**config.mk**
```make
export PLATFORM = ihp-sg13g2
export DESIGN_NAME = pipe_hazard_ctrl
export DESIGN_NICKNAME = d
export VERILOG_FILES = /design/src/rtl/pipe_hazard_ctrl.sv
export SDC_FILE = /design/constraint.sdc
export NUM_CORES = 1
export LEC_CHECK = 0
export ABC_AREA = 1
export BUFFER_PORTS_ARGS = -buffer_cell sg13g2_buf_2
export CORE_AREA = 22 22 85 88
export CTS_CLUSTER_SIZE = 4
export DETAILED_ROUTE_END_ITERATION = 16
export DIE_AREA = 0 0 107 110
export SLEW_MARGIN = 30
export SYNTH_ARGS = -nofsm -noshare
export SYNTH_HDL_FRONTEND = slang
export SYNTH_SLANG_ARGS = --single-unit
```
**constraint.sdc**
```tcl
create_clock -name clk -period 1.3 [get_ports clk]
set_clock_uncertainty 0.05 [all_clocks]
set_input_delay 0.13 -clock clk [delete_from_list [all_inputs] [get_ports clk]]
set_output_delay 0.13 -clock clk [all_outputs]
set_load 0.1 [all_outputs]
```
**src/rtl/pipe_hazard_ctrl.sv**
```systemverilog
// Hazard controller for a 5-stage pipeline: load-use stalls, taken-branch flushes and data-memory waits.
// Optional performance counters are built when the PERF_CNT_EN macro is defined.
module pipe_hazard_ctrl #(
  parameter int CNT_W = 32
) (
  input  logic             clk,
  input  logic             reset,
  input  logic [4:0]       if_id_rs1,
  input  logic [4:0]       if_id_rs2,
  input  logic [4:0]       id_ex_rd,
  input  logic             id_ex_mem_read,
  input  logic             ex_mem_branch_taken,
  input  logic             ex_mem_mem_access,
  input  logic             dmem_ready,
  output logic             pc_write,
  output logic             if_id_write,
  output logic             id_ex_write,
  output logic             ex_mem_write,
  output logic             mem_wb_write,
  output logic             if_id_flush,
  output logic             id_ex_bubble,
  output logic             ex_mem_flush,
  output logic             mem_wb_bubble,
  output logic [1:0]       fsm_state
`ifdef PERF_CNT_EN
  ,
  output logic [CNT_W-1:0] stall_cnt,
  output logic [CNT_W-1:0] flush_cnt,
  output logic [CNT_W-1:0] memwait_cnt
`endif
);

  typedef enum logic [1:0] {
    RUN      = 2'd0,
    MEM_WAIT = 2'd1,
    SHADOW   = 2'd2
  } state_t;

  state_t state, state_nxt;
  logic   mem_wait, branch_flush, load_use, rd_match;

  assign fsm_state = state;
  assign rd_match  = (id_ex_rd != 5'd0) &&
                     ((id_ex_rd == if_id_rs1) || (id_ex_rd == if_id_rs2));

  // EX/MEM stays frozen during a wait, so MEM_WAIT keeps waiting until ready
  // even if the access flag is not re-presented.
  always_comb begin
    mem_wait     = 1'b0;
    branch_flush = 1'b0;
    load_use     = 1'b0;
    state_nxt    = RUN;
    if (!reset) begin
      mem_wait     = !dmem_ready && (ex_mem_mem_access || (state == MEM_WAIT));
      branch_flush = ex_mem_branch_taken && !mem_wait;
      load_use     = id_ex_mem_read && rd_match && !mem_wait && !branch_flush &&
                     (state != SHADOW);
      if (mem_wait)          state_nxt = MEM_WAIT;
      else if (branch_flush) state_nxt = SHADOW;
    end
  end

  always_comb begin
    pc_write      = 1'b1;
    if_id_write   = 1'b1;
    id_ex_write   = 1'b1;
    ex_mem_write  = 1'b1;
    mem_wb_write  = 1'b1;
    if_id_flush   = 1'b0;
    id_ex_bubble  = 1'b0;
    ex_mem_flush  = 1'b0;
    mem_wb_bubble = 1'b0;
    if (mem_wait) begin
      pc_write      = 1'b0;
      if_id_write   = 1'b0;
      id_ex_write   = 1'b0;
      ex_mem_write  = 1'b0;
      mem_wb_bubble = 1'b1;
    end else if (branch_flush) begin
      if_id_flush  = 1'b1;
      id_ex_bubble = 1'b1;
      ex_mem_flush = 1'b1;
    end else if (load_use) begin
      pc_write     = 1'b0;
      if_id_write  = 1'b0;
      id_ex_bubble = 1'b1;
    end
  end

  always_ff @(posedge clk or posedge reset) begin
    if (reset) state <= RUN;
    else       state <= state_nxt;
  end

`ifdef PERF_CNT_EN
  // Saturating event counters.
  always_ff @(posedge clk or posedge reset) begin
    if (reset) begin
      stall_cnt   <= '0;
      flush_cnt   <= '0;
      memwait_cnt <= '0;
    end else begin
      if (load_use && (stall_cnt != '1))       stall_cnt   <= stall_cnt + 1'b1;
      if (branch_flush && (flush_cnt != '1))   flush_cnt   <= flush_cnt + 1'b1;
      if (mem_wait && (memwait_cnt != '1))     memwait_cnt <= memwait_cnt + 1'b1;
    end
  end
`endif

endmodule

```
# Word level (Yosys, flattened, before mapping)
# Index checks and enable logic that the tools add are counted.
dict set report op_classes {
  eq_ne 4
  muxes 16
  reduce_logical 13
}
# operator n
set op_table {}
lappend op_table {{$mux W1} 13}
lappend op_table {{$eq A5 B5 Y1} 2}
lappend op_table {{$logic_and A1 B1 Y1} 7}
lappend op_table {{$mux W2} 3}
lappend op_table {{$reduce_bool A5 Y1} 1}
lappend op_table {{$logic_not A1 Y1} 3}
lappend op_table {{$eq A2 B1 Y1 const B} 1}
lappend op_table {{$logic_or A1 B1 Y1} 2}
lappend op_table {{$ne A2 B2 Y1 const B} 1}
dict set report totals {
  register_bits 2
  in_bits 21
  output_inout_bits 11
  elab_cells 34
}

# Longest topological paths before layout
dict set report depth {
  word_depth 12
  depth_mapped 7
  mapped_depth_nobuf 7
}

# Least setup slack after synthesis
# OpenSTA, ideal clock, no wires.
dict set report synth_timing {
  kind {register to output}
  startpoint {register state[0] (netlist: fsm_state[0])}
  endpoint {output pc_write}
  t_arrival_ns 2.405
  required_ns 1.120
  setup_slack_ns -1.285
  stages_incl_launch_ff 7
  n_path_buf 1
  cell_sequence {dfrbpq_1 inv_4 nor2_2 o21ai_1 nor2_1 a21oi_1 buf_1}
}
dict set report synth_between {
  elab_chain_cells 12
  word_cells_on_any_way 16
  cone_classes {eq/ne: 2; mux: 6; reduce/logical: 8}
}
# item line
set synth_rtl {}
lappend synth_rtl {{start: declaration} 39} ;# state_t state, state_nxt;
lappend synth_rtl {{start signal: assignment} 92} ;# else state <= state_nxt;
lappend synth_rtl {{$eq A2 B1 Y1} 54} ;# mem_wait = !dmem_ready && (ex_mem_mem_access || (state == MEM_WAIT));
lappend synth_rtl {{$logic_or A1 B1 Y1} 54}
lappend synth_rtl {{$logic_and A1 B1 Y1} 54}
lappend synth_rtl {{$logic_not A1 Y1} {55, 56}}
lappend synth_rtl {{$logic_and A1 B1 Y1} 55} ;# branch_flush = ex_mem_branch_taken && !mem_wait;
lappend synth_rtl {{$logic_not A1 Y1} 56} ;# load_use = id_ex_mem_read && rd_match && !mem_wait && !branch_flush &&
lappend synth_rtl {{$logic_and A1 B1 Y1 (2 in a row)} 56}
lappend synth_rtl {{$mux W1} 53} ;# if (!reset) begin
lappend synth_rtl {{$mux W1 (2 in a row)} -}
lappend synth_rtl {{$mux W1 (*)} -}
lappend synth_rtl {{end: declaration} 15} ;# output logic pc_write,
# Every way passes the cells marked *; elsewhere a longest branch is shown, timed or not.

# Worst setup path in the final report
dict set report layout_timing {
  startpoint {register state[0] (netlist: fsm_state[0])}
  endpoint {output if_id_write}
}
dict set report layout_between {
  elab_chain_cells 12
  word_cells_on_any_way 16
  cone_classes {eq/ne: 2; mux: 6; reduce/logical: 8}
}
# item line
set layout_rtl {}
lappend layout_rtl {{$eq A2 B1 Y1} 54}
lappend layout_rtl {{$logic_or A1 B1 Y1} 54}
lappend layout_rtl {{$logic_and A1 B1 Y1} 54}
lappend layout_rtl {{$logic_not A1 Y1} {55, 56}}
lappend layout_rtl {{$logic_and A1 B1 Y1} 55}
lappend layout_rtl {{$logic_not A1 Y1} 56}
lappend layout_rtl {{$logic_and A1 B1 Y1 (2 in a row)} 56}
lappend layout_rtl {{$mux W1} 53}
lappend layout_rtl {{$mux W1} 83} ;# end else if (load_use) begin
lappend layout_rtl {{$mux W1} 79} ;# end else if (branch_flush) begin
lappend layout_rtl {{$mux W1 (*)} 73} ;# if (mem_wait) begin
lappend layout_rtl {{end: declaration} 16} ;# output logic if_id_write,
# Marked as above.

==> run metrics <==
status finished clean; Most common cell on crit path nor2_2; Syn Inst Count 45; die area 0.01177 mm²; H-tree depth 1; design area 821.9 µm²; Post-Syn Area per Cell 11.45 µm²; maximum clock insertion buffer count 2; final std cells w/o fill 75; clk sink count 2; Cell Area, Synth 515.3 µm²; Rel. slew slack 0.9128; Crit path largest cell delay 0.23 ns; combinational share of power 0.457; # setup viols final 0; critical path arrival 1.01 ns; placed instance count ~70; Worst EP required 1.12 ns; Yosys cell types 18; initial antenna violation count 0; routed wire length 1808 µm; final hold violation count 0; Switching Fraction 0.3928; Starting DRT DRC Count 12; Worst Max-Slew Pin Slew 0.2185 ns; latest clock arrival within the worst-skew pair between 0.1 and 0.15 ns; CORE AREA 0.004041 mm²; Detailed Place HPWL 1672 µm; num rows 17; cts bufs inserted 3; gpl congestion 0.5332; Max FO, Critical Path 4; period utilisation layout 0.9165; Area contributors post-synth xnor2_1, dfrbpq_1, nand2_1, xor2_1, nor2_1; Final ANT Viol Nets 0; fmax 0.8393 GHz; nets@finish between 90 and 100; maximum vdd drop 0.4114 mV; Starting Density 0.1275; post-synthesis sequential area ratio 0.1901; post-synth net total 66; Tightest Hold Check Type in2reg; r2r startpoint fsm_state[0]$_DFF_PP0_; slowest CP cell buf_2; port bufs 30; Total GRT Usage 0.02228; register area 101.6 µm²; vias ~300; Tap Cells 0; Yosys reg bits 2; PD cells 350.9 mW/mm²; crit path launch type register; antenna cells 0; Synth top area share 0.1972; net switching component of the power 0.1133 mW; max-fanout violation count 0; placed instance area 782.0 µm²; first-pass GRT wire length 2570 µm; Hold Crit Start reset; WL per Instance 24.11 µm; max FFs per register 2; pin count of the biggest net entering global routing 5; beginning of the critical path fsm_state[0]$_DFF_PP0_; RSZ-0062 raised after global routing no; # DRC 0; Fill cells 312; max-cap violation count 0; Die Ht between 100 and 150 µm; Slew Viols, Final 0; Root Driver buf_2; via-per-instance ratio 4.013; Worst-path clk slew approximately 0.020 ns; Crit Path Class reg2out; Area growth syn-to-layout 59.51%; overall power 0.2884 mW; CP Capture Type output port; grt ovf 0; dominant cell type by area after synthesis xnor2_1; multi-input logic area about 360 µm²; final worst path period need ~1.2 ns; IO Pins 32; internal power 0.1750 mW; share of post-route cells with drive strength above 1 0.6133; vias in the first global route between 300 and 400; first-pass iteration count of the detailed router 2; Critical Path, Cell by Cell inv_4 > nor2_2 > o21ai_1 > buf_1 > nor2_2 > a21oi_2 > buf_2; Leakage 202.2 nW; Syn. warnings 1; Clk pwr share 0.232; CTS tree built; Flop pwr share 0.311; die width 107 µm
final timing paths:
path | slack (ns) | to | cells past startpoint
max in group asynchronous | 1.00 | fsm_state[0]$_DFF_PP0_ | 2
min reg2reg | 0.48 | fsm_state[1]$_DFF_PP0_ | 4
min | 0.12 | fsm_state[0]$_DFF_PP0_ | 2
max reg2reg | 0.48 | fsm_state[1]$_DFF_PP0_ | 5
min in group asynchronous | 0.18 | fsm_state[1]$_DFF_PP0_ | 2
max | 0.11 | if_id_write | 7
power groups by stage:
stage                     Combinational (mW)  Clock (mW)  Sequential (mW)
after global routing                   0.140      0.0752           0.0897
after CTS                              0.132      0.0695           0.0895
after detailed placement               0.132           0           0.0901
final                                  0.132      0.0669           0.0896
after floorplan                       0.0911           0            0.100
after global placement                 0.130           0           0.0900
synthesized netlist by cell type:
master and count:
nor3_1 1, inv_2 1, nor2_2 1, nand2_1 7
nor2_1 5, inv_1 3, nand3b_1 1, a21oi_1 2
inv_4 1, nand2_2 3, dfrbpq_1 2, tiehi 1
nor2b_2 1, xnor2_1 7, xor2_1 3, nand3_1 1
o21ai_1 1, buf_1 4
critical path: cells and delay by family (launching register included):
kind | cells | cell delay, ns
AO/OA/AOI/OAI | 2 | 0.22
flip-flops | 1 | 0.19
AND/OR/NAND/NOR | 2 | 0.09
buffers and inverters | 3 | 0.38
metal layers:
layer   wire [µm]  up-vias  global-route usage
Metal1          -      192                   -
Metal2       1079      109             0.05882
Metal3        728        0             0.03312
Metal4          0        0                   0
Metal5          0        -                   0
final cells by class:
cell class                      instances  share of cell area
Multi-Input combinational cell         33              0.4327
Timing Repair Buffer                   31              0.3466
Sequential cell                         2              0.1236
Inverter                                5             0.05519
Clock buffer                            3             0.03311
Tie cell                                1            0.008830
logic make-up after synthesis:
group / count (synthesis) / synth area share
simple gates: 20 / 0.3380
compound gates: 3 / 0.05282
flops: 2 / 0.1901
xor+xnor: 10 / 0.2817
buf+inv: 9 / 0.1232
other cells: 1 / 0.01408
layout by cell type (no fill, tap or decap):
cell type / netlist / routed
dfrbpq_2: 0 / 2
inv_4: 1 / 3
nand3b_1: 1 / 1
nand2_2: 3 / 3
buf_2: 0 / 32
xor2_1: 3 / 3
a21oi_2: 0 / 1
xnor2_1: 7 / 7
buf_4: 0 / 1
inv_1: 3 / 1
nor2_1: 5 / 4
nor3_1: 1 / 1
nand3_1: 1 / 1
inv_2: 1 / 1
o21ai_1: 1 / 1
a21oi_1: 2 / 1
nor2b_2: 1 / 1
nand2_1: 7 / 7
buf_1: 4 / 1
tiehi: 1 / 1
nor2_2: 1 / 2
per-stage QoR:
| stage | hold WS, ns | TNS [ns] | setup WS (ns) | utilization |
|---|---|---|---|---|
| finish | 0.1210 | 0 | 0.1085 | 0.2034 |
| floorplan | 0.2225 | -0.8355 | -0.3695 | - |
| detailed placement | 0.2544 | 0 | 0.1824 | 0.1935 |
| global route | 0.1178 | 0 | 0.01656 | 0.2034 |
| global placement | 0.2527 | 0 | 0.2055 | 0.1935 |
| CTS | 0.1171 | 0 | 0.03541 | 0.2003 |
timing repair:
item | CTS | global route
hold buffers | 0 | 0
resized for setup | 0 | 1
setup buffers | 0 | 1
setup endpoints to repair | 0 | 3
No activity file was read; power rests on OpenSTA's default activity.
